File: config.mk
export PLATFORM = asap7
export DESIGN_NAME = board_ctrl
export DESIGN_NICKNAME = d
export VERILOG_FILES = /design/src/rtl/board_ctrl.sv
export SDC_FILE = /design/constraint.sdc
export NUM_CORES = 1
export LEC_CHECK = 0
export BUFFER_PORTS_ARGS = -buffer_cell BUFx2_ASAP7_75t_R
export CAP_MARGIN = 20
export CORE_UTILIZATION = 25
export CORNER = WC
export CTS_CLUSTER_DIAMETER = 40
export DETAILED_ROUTE_END_ITERATION = 16
export HOLD_SLACK_MARGIN = 6.0
export SETUP_SLACK_MARGIN = 20.0
export SLEW_MARGIN = 10
export SYNTH_ARGS = -nofsm -noshare
export SYNTH_HDL_FRONTEND = slang
export SYNTH_SLANG_ARGS = --single-unit
File: constraint.sdc
# times in ps, capacitances in fF
create_clock -name clk -period 1211 [get_ports clk]
set_clock_uncertainty 20 [all_clocks]
set_input_delay 60.55 -clock clk [delete_from_list [all_inputs] [get_ports clk]]
set_output_delay 60.55 -clock clk [all_outputs]
set_load 2 [all_outputs]
File: src/rtl/board_ctrl.sv
// Paddle position controller: samples the buttons once per movement tick and
// moves the board with slow-then-fast acceleration, clamped to the screen edges.
module board_ctrl #(
  parameter int TICK_DIV   = 1666666,
  parameter int SCREEN_W   = 640,
  parameter int BOARD_W    = 64,
  parameter int BOARD_Y    = 296,
  parameter int X_INIT     = 288,
  parameter int STEP_SLOW  = 2,
  parameter int STEP_FAST  = 6,
  parameter int HOLD_TICKS = 15
) (
  input  logic       clk,
  input  logic       rst,
  input  logic       left,
  input  logic       right,
  output logic [9:0] board_x,
  output logic [9:0] board_y,
  output logic       tick,
  output logic       at_left,
  output logic       at_right,
  output logic [1:0] fsm_state
);

  localparam int XMAX = SCREEN_W - BOARD_W;
  localparam int CW   = $clog2(TICK_DIV);
  localparam int HW   = $clog2(HOLD_TICKS + 1);

  typedef enum logic [1:0] {
    IDLE = 2'd0,
    SLOW = 2'd1,
    FAST = 2'd2
  } state_t;

  state_t               state, state_nx;
  logic [CW-1:0]        div_cnt;
  logic                 strobe;
  logic [HW-1:0]        hold_cnt, hold_nx;
  logic                 dir_right, dir_right_nx;
  logic                 want_left, want_right, want_move;
  logic                 move, move_right, move_fast;
  logic signed [10:0]   step_s, x_sum;
  logic [9:0]           x_nx;

  assign strobe     = (div_cnt == CW'(TICK_DIV - 1));
  assign want_left  = left & ~right;
  assign want_right = right & ~left;
  assign want_move  = want_left | want_right;
  assign board_y    = 10'(BOARD_Y);
  assign fsm_state  = state;

  always_ff @(posedge clk) begin
    if (rst) begin
      div_cnt <= '0;
    end else if (strobe) begin
      div_cnt <= '0;
    end else begin
      div_cnt <= div_cnt + 1'b1;
    end
  end

  // Step size is chosen from the state before the transition.
  always_comb begin
    state_nx     = state;
    hold_nx      = hold_cnt;
    dir_right_nx = dir_right;
    move         = 1'b0;
    move_right   = want_right;
    move_fast    = 1'b0;
    case (state)
      IDLE: begin
        if (want_move) begin
          move         = 1'b1;
          hold_nx      = HW'(1);
          dir_right_nx = want_right;
          state_nx     = SLOW;
        end
      end
      SLOW: begin
        if (!want_move) begin
          hold_nx  = '0;
          state_nx = IDLE;
        end else if (want_right == dir_right) begin
          move = 1'b1;
          if (hold_cnt >= HW'(HOLD_TICKS - 1)) begin
            hold_nx  = HW'(HOLD_TICKS);
            state_nx = FAST;
          end else begin
            hold_nx = hold_cnt + 1'b1;
          end
        end else begin
          move         = 1'b1;
          hold_nx      = HW'(1);
          dir_right_nx = want_right;
        end
      end
      FAST: begin
        if (!want_move) begin
          hold_nx  = '0;
          state_nx = IDLE;
        end else if (want_right == dir_right) begin
          move      = 1'b1;
          move_fast = 1'b1;
        end else begin
          move         = 1'b1;
          hold_nx      = HW'(1);
          dir_right_nx = want_right;
          state_nx     = SLOW;
        end
      end
      default: begin
        hold_nx  = '0;
        state_nx = IDLE;
      end
    endcase
  end

  // The sum stays below 1024 when non-negative, so bit 10 is the sign.
  always_comb begin
    step_s = move_fast ? 11'(STEP_FAST) : 11'(STEP_SLOW);
    x_sum  = move_right ? ($signed({1'b0, board_x}) + step_s)
                        : ($signed({1'b0, board_x}) - step_s);
    if (x_sum[10]) begin
      x_nx = '0;
    end else if (x_sum[9:0] > 10'(XMAX)) begin
      x_nx = 10'(XMAX);
    end else begin
      x_nx = x_sum[9:0];
    end
  end

  always_ff @(posedge clk) begin
    if (rst) begin
      state     <= IDLE;
      hold_cnt  <= '0;
      dir_right <= 1'b0;
      board_x   <= 10'(X_INIT);
      at_left   <= (X_INIT == 0);
      at_right  <= (X_INIT == XMAX);
      tick      <= 1'b0;
    end else begin
      tick <= strobe;
      if (strobe) begin
        state     <= state_nx;
        hold_cnt  <= hold_nx;
        dir_right <= dir_right_nx;
        if (move) begin
          board_x  <= x_nx;
          at_left  <= (x_nx == 10'd0);
          at_right <= (x_nx == 10'(XMAX));
        end
      end
    end
  end

endmodule

---- Word level (Yosys, flattened, before mapping) ----
Index checks and enable logic that the tools add are counted.
operators by class
  reductions and logical operators ........ 10
  bitwise gates (word level) .............. 5
  add/sub/neg operators ................... 4
  muxes and demuxes ....................... 27
  eq/ne operators ......................... 11
  magnitude comparators ................... 2
operator list
  operator                                                number
  2-to-1 mux 4 bit                                        6
  adder 21 x 1 -> 21 bit (second input constant)          1
  equality test 21 bit (second input constant)            1
  2-to-1 mux 10 bit                                       2
  2-to-1 mux 2 bit                                        6
  case mux 4 bit (3 select lines)                         1
  adder 10 x 3 -> 11 bit                                  1
  2-to-1 mux 11 bit                                       1
  subtractor 10 x 3 -> 11 bit                             1
  equality test 10 bit (second input constant)            1
  greater-than comparator 10 bit (second input constant)  1
  logical NOT 10 bit                                      1
  AND reduction 5 bit                                     2
  inequality test 3 bit (second input constant)           3
  2-to-1 mux 1 bit                                        8
  case mux 2 bit (3 select lines)                         1
  adder 4 x 1 -> 4 bit (second input constant)            1
  >= comparator 4 bit (second input constant)             1
  inequality test 2 bit (second input constant)           2
  OR reduction 2 bit                                      2
  2-to-1 mux 3 bit                                        1
  AND reduction 3 bit                                     1
  OR reduction 3 bit                                      1
  AND 1 bit                                               2
  other kinds (10)                                        11
storage, ports and cells
  register bits ........................... 41
  output and inout port bits .............. 25
  bits of input ports ..................... 4

---- Depth between registers and ports, before layout ----
Gate-level depths: netlist of run 1.
  word-level depth ........................ 13
  gate-level depth with buffers ........... 14

---- Worst setup path after synthesis of run 1 ----
Ideal clock, no wire load.
  path type ............................... flip-flop to flip-flop
  start point ............................. register div_cnt[0]
  end point ............................... register div_cnt[20]
  path slack .............................. 479.2 ps
  path buffers ............................ 0
  data required time ...................... 1162.8 ps
  period minus slack after synthesis ...... 731.8 ps
  stages on the path, launching flop included .. 11
  setup time .............................. 28.2 ps
  data arrival time ....................... 683.7 ps
  cell sequence ........................... DFFHQNx1 > OR5x1 > OR4x1 > OR3x1 > OR3x1 > OR3x1 > OR4x1 > OR3x1 > OR2x2 > XNOR2x1 > AND2x2
between the ends
  cells in the longest elaborated chain, start to end .. 2
  elaborated cells between the ends (all ways) .. 3
ends and longest elaborated chain
  item                                                                            line  RTL
  from (decl)                                                                     36    logic [CW-1:0] div_cnt;
  from (signal assigned)                                                          58    div_cnt <= div_cnt + 1'b1;
  parallel branches: the longest is 2 deep, another holds adder 21 x 1 -> 21 bit  --
Parallel ways; which one is timed is not known.
A chain may end at the register's enable or synchronous reset.

---- Worst setup path after layout of run 1 ----
Ends and elaborated chain as after synthesis.

==> results of run 1 <==
==> routing by layer <==
metal,vias to the layer above,share of wire,track usage
M1,1081,-,-
M2,1415,0.44,0.104
M3,107,0.47,0.0824
M4,25,0.064,0.0150
M5,0,0.031,0.0149
M6,0,0,0
M7,-,0,0
==> cells by family (layout without fill, tap and decap cells) <==
group | after synthesis | after routing | synth area share
other cells | 2 | 10 | 0.00234
flops | 41 | 41 | 0.320
fa+ha+maj | 1 | 1 | 0.00546
buf+inv | 65 | 66 | 0.0963
xor+xnor | 14 | 14 | 0.0604
simple gates | 137 | 137 | 0.336
compound gates | 59 | 59 | 0.180
==> synthesized netlist by cell type, types with 4 or more instances <==
library cell  instances
DFFHQNx1             41
INVx1                39
NAND2x1              29
AND3x1               26
BUFx2                26
OR3x1                23
OA211x2              14
OR2x2                13
AND2x2               12
AO21x1               12
OR4x1                12
AOI21x1               9
XNOR2x2               9
NOR2x1                8
OA21x2                8
AND4x1                7
OAI21x1               7
OR5x1                 4
XOR2x2                4
==> sequential cells by signal, indices dropped and copies added (netlist names) <==
| signal | cells |
|---|---|
| dir_right | 1 |
| tick | 1 |
| fsm_state | 2 |
| at_left | 1 |
| hold_cnt | 4 |
| div_cnt | 21 |
| board_x | 10 |
| at_right | 1 |
==> final timing paths <==
check	start	end	slack [ps]	cells past startpoint
hold reg to reg	hold_cnt[3]	hold_cnt[3]	71	1
hold / removal	left	dir_right	20	3
setup reg to reg	div_cnt[0]	div_cnt[20]	446	10
setup / recovery	div_cnt[0]	div_cnt[20]	446	10
==> where the power goes <==
part | switching [mW] | leakage, nW | total, mW | internal (mW)
Clock | 0.0109 | 26.6 | 0.0287 | 0.0177
Combinational | 0.00284 | 391 | 0.00514 | 0.00190
Sequential | 0.000316 | 105 | 0.0320 | 0.0316
Total | 0.0141 | 523 | 0.0658 | 0.0512
==> cell type report <==
class / count / area [sq um]
timing repair buffer: 19 / 1.39
tap: 90 / 2.62
tie: 10 / 0.437
sequential: 41 / 12.0
multi-input combinational: 211 / 21.8
fill: 694 / 107
inverter: 39 / 1.71
clock buffer: 8 / 1.36
==> worst reg2reg max path, stage by stage (launching register included) <==
cell and delay, ps:
DFFHQNx1 118, OR5x1 97, OR4x1 81, OR3x1 64
OR3x1 64, OR3x1 70, OR4x1 81, OR3x1 60
OR2x2 45, XNOR2x1 18, AND2x2 32
==> run metrics, run 1 <==
Initial Util 0.252; max-slew violation count 0; depth of the CTS H-tree 2; #FFs+latches synth 41; unique cell type count in the Yosys netlist 32; CTS clk-pin slew, worst paths 41 ps; Area Growth Syn to Fin 10.2%; hold slack final 19.7 ps; area leader, netlist DFFHQNx1; peak per-stage delay on the critical path 118 ps; RePlAce Congestion 0.550; Root Buffer BUFx4; Synth area leaders DFFHQNx1, NAND2x1, AND3x1; Detail Route Antenna Nets 0; CTS tree built; Port Buf Inserts 18; dpl cell area 39.8 sq um; drt wl/cell 1.65 um; Congestion Overflow GR 0; largest net degree at the start of global routing 20; total track usage 0.0443; VDD IR max 0.000534 V; fin util 0.278; DIE HEIGHT 14.2 um; slowest cell on the critical path DFFHQNx1; CP Buf/Inv Count 0; fin nets 332; worst path arrival time 811 ps; Mapped Cells 319; DR iter-0 viols 74; CP delay by family, top simple AND/OR/NAND/NOR gates; commonest non-fill, non-tap cell in the layout DFFHQNx1; Max FO, Critical Path 7; Worst Path Required 1257 ps; PostCTS Resize Cnt 0; M4 wire length 44 um; final wirelength 688 um; Site Rows 45; # setup viols final 0; max-cap viol count 0; worst-skew pair later-pin latency 83 ps; Final Hold Fails 0; class of the worst hold path primary input to flip-flop; total power 0.0658 mW; Fmax 1310 MHz; DP HPWL 529 um; top cell type's share of synthesized area 0.320; first-pass GRT wire length 1130 um; worst setup margin 446 ps; diodes inserted 0; actual slew at the worst max-slew pin 222 ps; Synth async-reset ratio 0; worst-path cell chain OR5x1 -> OR4x1 -> OR3x1 -> OR3x1 -> OR3x1 -> OR4x1 -> OR3x1 -> OR2x2 -> XNOR2x1 -> AND2x2; CP startpoint kind flip-flop; Pleak 523 nW; # clock sinks 41; Pre-antenna DRT Iters 4; setup bufs post-CTS 0; Placeable Area 148 sq um; non-filler cells, final 418; Finished Cell Area 41.2 sq um; outcome complete, no violations; M3 wire len 320 um; syn_area_per_cell 0.117 sq um; fin crit period 765 ps; layout cell share with drive strength beyond 1 0.268; top_reg_cell synth DFFHQNx1; pwr dens 1600 nW/um^2; wire length on M2 302 um; DP Worst Slack 444 ps; Syn. warnings 1; die footprint 202 sq um; # DRC 0; critical path type flip-flop to flip-flop; io pins 29; Bufs on Longest Clock Path 2; crit share post-route 0.632; Fin Setup TNS 0 ps; die width 14.2 um; endpoint class of the critical path flip-flop; RSZ-0062 raised after global routing false; vias in the first global route 2400; hold buffers post-CTS 1; Rel. slew slack 0.307; placed insts 409; Via density 6.29; Num CTS Buffers 5; Mapped Area 37.4 sq um; Via Count 2628; sequential area share after synthesis 0.320; most frequent cells in the layout DFFHQNx1, INVx1, NAND2x1; most used cell, CP OR3x1
Power figures use the tool's default switching activity.
==> run 2: changes to the inputs <==
--- a/config.mk
+++ b/config.mk
@@ -5,6 +5,7 @@
 export SDC_FILE = /design/constraint.sdc
 export NUM_CORES = 1
 export LEC_CHECK = 0
+export ABC_AREA = 1
 export BUFFER_PORTS_ARGS = -buffer_cell BUFx2_ASAP7_75t_R
 export CAP_MARGIN = 20
 export CORE_UTILIZATION = 25
==> constraint.sdc (replaced) <==
# times in ps, capacitances in fF
create_clock -name clk -period 780 [get_ports clk]
set_clock_uncertainty 20 [all_clocks]
set_input_delay 39 -clock clk [delete_from_list [all_inputs] [get_ports clk]]
set_output_delay 39 -clock clk [all_outputs]
set_load 2 [all_outputs]
==> run metrics, run 2 <==
diodes inserted 0; area leader, netlist DFFHQNx1; CTS tree built; dpl cell area 46.0 sq um; outcome complete, no violations; Commonest cells post-synth INVx1, NAND2x1, DFFHQNx1; Max FO, Critical Path 5; crit share post-route 0.920; Crit Reg-Reg Startpoint fsm_state[1]; Rel. slew slack 0.415; largest reg by FF count div_cnt; largest net degree at the start of global routing 19; drt wl/cell 1.52 um; Via density 5.84; Initial Util 0.253; DR iter-0 viols 84; io pins 29; Pre-antenna DRT Iters 4; fin nets 417; Comb pwr share 0.156; Port Buf Inserts 18; Reg2Reg Depth 19; Mapped Cells 392; Fmax 1390 MHz; slowest cell on the critical path DFFHQNx1; WHS Path Cells 4; FF-to-FF setup slack 62 ps; # DRC 0; most frequent cell after synthesis INVx1; Synth area leaders DFFHQNx1, NAND2x1, NOR2x1; Detail Route Antenna Nets 0; Num CTS Buffers 5; peak per-stage delay on the critical path 109 ps; Fill cells 789; die width 15.1 um; max-cap viol count 0; Via Count 2973; Pleak 572 nW; RSZ-0062 raised after global routing false; # clock sinks 41; max-slew violation count 0; Root Buffer BUFx4; worst-path cell chain INVx3 -> NAND2x1 -> AOI21x1 -> AOI21x1 -> FAx1 -> INVx1 -> NAND3x1 -> AOI21x1 -> NAND2x1 -> NOR2x1 -> NAND2x1 -> AOI21x1 -> AOI21x1 -> OAI21x1 -> NAND2x1 -> NAND2x1 -> NOR2x1 -> NAND2x1 -> AOI21x1; Bufs on Longest Clock Path 2; DP HPWL 615 um; critical path type flip-flop to flip-flop; total track usage 0.0422; Worst Hold Endpoint fsm_state[0]; top cell type's share of synthesized area 0.280; most frequent cells in the layout INVx1, NAND2x1, DFFHQNx1; fin crit period 718 ps; DIE HEIGHT 15.1 um; die footprint 227 sq um; actual slew at the worst max-slew pin 187 ps; final wirelength 774 um; PostCTS Resize Cnt 0; Syn. warnings 1; Top Registers div_cnt x21, board_x x10, hold_cnt x4; max reg flops 21; Sw Ratio 0.277; Fin Setup TNS 0 ps; commonest non-fill, non-tap cell in the layout INVx1; sequential area share after synthesis 0.280; RR Endpoint at_left; Site Rows 48; #FFs+latches synth 41; Placeable Area 169 sq um; worst-skew pair later-pin latency 84 ps; clock power share 0.338; syn_area_per_cell 0.109 sq um; Synth async-reset ratio 0; Area Growth Syn to Fin 10.3%; top_reg_cell synth DFFHQNx1; layout cell share with drive strength beyond 1 0.215; Mapped Area 42.7 sq um; unique cell type count in the Yosys netlist 30; Net Switching 0.0271 mW; Pint 0.0700 mW; CP startpoint kind flip-flop; Worst Path Required 822 ps; vias in the first global route 2861; Congestion Overflow GR 0; pwr dens 2070 nW/um^2; VDD IR max 0.000579 V; sequential fraction of design power 0.505; RePlAce Congestion 0.543; worst path arrival time 760 ps; class of the worst hold path primary input to flip-flop; first-pass GRT wire length 1280 um; depth of the CTS H-tree 2; Finished Cell Area 47.1 sq um; hold wc startpoint rst; endpoint class of the critical path flip-flop; CTS clk-pin slew, worst paths 40 ps; Final Hold Fails 0; # setup viols final 0
## run 2: changes by cell type in the layout (fill, tap and decap cells not counted), sizes merged, moves of 10 or more
| cell | before | now |
|---|---|---|
| INV | 39 | 78 |
| NOR2 | 8 | 36 |
| NAND2 | 29 | 49 |
| OR3 | 23 | 4 |
| AOI21 | 9 | 25 |
| OR2 | 13 | 0 |
| OAI21 | 7 | 19 |
| OR4 | 12 | 0 |
| AO21 | 12 | 23 |
| OA21 | 8 | 18 |
| OA211 | 14 | 4 |
| XNOR2 | 10 | 0 |
## run 2: cells by family (layout without fill, tap and decap cells)
kind of cell / Yosys count / after routing / share of synthesized area
flops: 41 / 41 / 0.280
buf+inv: 95 / 108 / 0.114
compound gates: 92 / 92 / 0.234
fa+ha+maj: 1 / 1 / 0.00478
other cells: 2 / 10 / 0.00205
xor+xnor: 12 / 12 / 0.0454
simple gates: 149 / 149 / 0.320
## run 2: final cells by class
type,count,area [sq um],area share
clock inverters,1,0.102,0.00217
inverters,77,3.51,0.0746
multi-input cells,254,25.8,0.548
repair buffers,23,1.68,0.0356
clock buffers,7,0.831,0.0176
well taps,96,2.80,0.0594
tie cells,10,0.437,0.00929
flip-flops and latches,41,12.0,0.254
## run 2: power groups by stage
stage	combinational (mW)	sequential [mW]	clock (mW)
after floorplan	0.0141	0.0514	0
after global placement	0.0150	0.0514	0
after detailed placement	0.0150	0.0514	0
after CTS	0.0153	0.0493	0.0337
after global routing	0.0161	0.0493	0.0351
final	0.0153	0.0493	0.0330
## run 2: through the flow
stage	hold slack (ps)	utilization	instances	setup WS [ps]	power [mW]
6_report	20.8	0.279	509	62.2	0.0976
5_1_grt	21.8	0.279	509	27.9	0.101
4_1_cts	20.7	0.279	509	66.4	0.0983
3_5_place_dp	70.3	0.272	498	73.1	0.0664
3_3_place_gp	70.3	0.272	498	89.1	0.0664
2_1_floorplan	57.5	-	400	106	0.0655
## run 2: worst max-delay path by stage
stage	from	to	slack, ps	cells after the start
finish	fsm_state[1]	at_left	62	19
global route	fsm_state[1]	at_left	28	19
CTS	fsm_state[1]	at_left	66	19
detailed placement	fsm_state[1]	at_left	73	19
global placement	fsm_state[1]	at_left	89	19
floorplan	fsm_state[1]	at_left	106	19
## run 2: repair_timing
item / CTS / global route
setup buffers: 0 / 0
endpoints found under the setup margin: 0 / 0
endpoints found under the hold margin: 7 / 0
hold buffers: 3 / 0
## run 2: metal layers
metal	part of all wire	wire length, um	vias up	global-route usage
M1	-	-	1260	-
M6	0	0	0	0
M4	0.049	38	26	0.0115
M5	0.032	25	0	0.0134
M3	0.48	374	97	0.0857
M2	0.43	334	1590	0.0938
M7	0	0	-	0
## run 2: critical path, delay by kind of cell, from the launching register on
kind | cells | cell delay, ps
AO/OA/AOI/OAI | 7 | 200
AND/OR/NAND/NOR | 9 | 229
buffers and inverters | 2 | 62
flip-flops | 1 | 109
adder cells (fa/ha/maj) | 1 | 74
==> run 3: changes to the inputs <==
--- a/config.mk
+++ b/config.mk
@@ -8,11 +8,14 @@
 export ABC_AREA = 1
 export BUFFER_PORTS_ARGS = -buffer_cell BUFx2_ASAP7_75t_R
 export CAP_MARGIN = 20
+export CELL_PAD_IN_SITES_DETAIL_PLACEMENT = 1
+export CELL_PAD_IN_SITES_GLOBAL_PLACEMENT = 1
 export CORE_UTILIZATION = 25
 export CORNER = WC
 export CTS_CLUSTER_DIAMETER = 40
 export DETAILED_ROUTE_END_ITERATION = 16
 export HOLD_SLACK_MARGIN = 6.0
+export PLACE_DENSITY_LB_ADDON = 0.1
 export SETUP_SLACK_MARGIN = 20.0
 export SLEW_MARGIN = 10
 export SYNTH_ARGS = -nofsm -noshare
==> run metrics, run 3 (synthesized netlist as in run 2, its figures left out) <==
endpoint class of the critical path flip-flop; Finished Cell Area 47.1 sq um; final wirelength 896 um; die footprint 227 sq um; Rel. slew slack 0.620; worst-skew pair later-pin latency 84 ps; pwr dens 2050 nW/um^2; dpl cell area 46.0 sq um; setup bufs post-CTS 0; depth of the CTS H-tree 2; Worst Hold Endpoint board_x[7]; Bufs on Longest Clock Path 2; fin nets 418; crit share post-route 0.913; RSZ-0062 raised after global routing false; non-filler cells, final 510; RR Endpoint at_left; largest reg by FF count div_cnt; diodes inserted 0; vias in the first global route 2931; # DRC 0; Final Hold Fails 0; Fmax 1400 MHz; DP HPWL 722 um; largest net degree at the start of global routing 14; CTS tree built; RePlAce Congestion 0.509; Site Rows 48; VDD IR max 0.000587 V; slowest cell on the critical path DFFHQNx1; CP delay by family, top simple AND/OR/NAND/NOR gates; drt wl/cell 1.76 um; die width 15.1 um; hold buffers post-CTS 3; # clock sinks 41; Via Count 2965; outcome complete, no violations; Area Growth Syn to Fin 10.3%; critical path type flip-flop to flip-flop; most frequent cells in the layout INVx1, NAND2x1, DFFHQNx1; Placeable Area 169 sq um; peak per-stage delay on the critical path 110 ps; first-pass GRT wire length 1430 um; actual slew at the worst max-slew pin 122 ps; Via density 5.81; Root Buffer BUFx4; WHS Path Cells 4; io pins 29; Num CTS Buffers 5; Crit Reg-Reg Startpoint fsm_state[1]; Initial Util 0.253; Max FO, Critical Path 5; layout cell share with drive strength beyond 1 0.217; max-cap viol count 0; commonest non-fill, non-tap cell in the layout INVx1; # setup viols final 0; max-slew violation count 0; DIE HEIGHT 15.1 um; Fin Setup TNS 0 ps; Worst Path Required 828 ps; Detail Route Antenna Nets 0; worst-path cell chain INVx3 -> NAND2x1 -> AOI21x1 -> AOI21x1 -> FAx1 -> INVx1 -> NAND3x1 -> AOI21x1 -> NAND2x1 -> NOR2x1 -> NAND2x1 -> AOI21x1 -> AOI21x1 -> OAI21x1 -> NAND2x1 -> NAND2x1 -> NOR2x1 -> NAND2x1 -> AOI21x1; worst path arrival time 760 ps; Fill cells 974; Pleak 571 nW; CTS clk-pin slew, worst paths 42 ps; placed insts 499; DR iter-0 viols 30; Top Registers div_cnt x21, board_x x10, hold_cnt x4; CP Buf/Inv Count 2; total track usage 0.0494; Pre-antenna DRT Iters 2; hold wc startpoint rst; class of the worst hold path primary input to flip-flop; Congestion Overflow GR 0; fin crit period 712 ps; max reg flops 21; FF-to-FF setup slack 68 ps; hold slack final 24.6 ps; Port Buf Inserts 18; Reg2Reg Depth 19; CP startpoint kind flip-flop; PostCTS Resize Cnt 0
## run 3: worst register-to-register path, stage delays in order, from the launching register on
cell and delay (ps):
DFFHQNx1 110, INVx3 27, NAND2x1 29, AOI21x1 40
AOI21x1 40, FAx1 74, INVx1 36, NAND3x1 36
AOI21x1 24, NAND2x1 21, NOR2x1 22, NAND2x1 25
AOI21x1 19, AOI21x1 23, OAI21x1 35, NAND2x1 38
NAND2x1 21, NOR2x1 21, NAND2x1 17, AOI21x1 18
## run 3: power breakdown
group | switching, mW | total (mW) | internal (mW)
Clock | 0.0178 | 0.0320 | 0.0141
Sequential | 0.000283 | 0.0493 | 0.0489
Combinational | 0.00971 | 0.0155 | 0.00533
## run 3: worst max-delay path by stage
| stage | startpoint | endpoint | slack [ps] | cells after the start |
|---|---|---|---|---|
| after floorplan | fsm_state[1] | at_left | 106 | 19 |
| after global placement | fsm_state[1] | at_left | 81 | 19 |
| after detailed placement | fsm_state[1] | at_left | 67 | 19 |
| after CTS | fsm_state[1] | at_left | 61 | 19 |
| after global routing | fsm_state[1] | at_left | 31 | 19 |
| final | fsm_state[1] | at_left | 68 | 19 |
## run 3: final cells by class
| type | count | area, sq um | share of cell area |
|---|---|---|---|
| well taps | 96 | 2.80 | 0.0594 |
| tie cells | 10 | 0.437 | 0.00929 |
| inverters | 77 | 3.51 | 0.0746 |
| multi-input cells | 254 | 25.8 | 0.548 |
| clock buffers | 6 | 0.714 | 0.0152 |
| clock inverters | 2 | 0.146 | 0.00310 |
| repair buffers | 24 | 1.75 | 0.0371 |
| flip-flops and latches | 41 | 12.0 | 0.254 |
## run 3: through the flow
step / util / total power [mW] / setup slack [ps]
after global placement: 0.273 / 0.0669 / 80.8
final: 0.279 / 0.0968 / 68.0
after global routing: 0.279 / 0.100 / 30.8
after floorplan: - / 0.0655 / 106
after detailed placement: 0.273 / 0.0667 / 67.0
after CTS: 0.279 / 0.0981 / 60.8
## run 3: layer usage
| metal | vias up | GRT usage | wire, um |
|---|---|---|---|
| M3 | 59 | 0.105 | 452 |
| M4 | 25 | 0.0122 | 35 |
| M1 | 1262 | - | - |
| M7 | - | 0 | 0 |
| M6 | 0 | 0 | 0 |
| M5 | 0 | 0.0134 | 20 |
| M2 | 1619 | 0.108 | 388 |
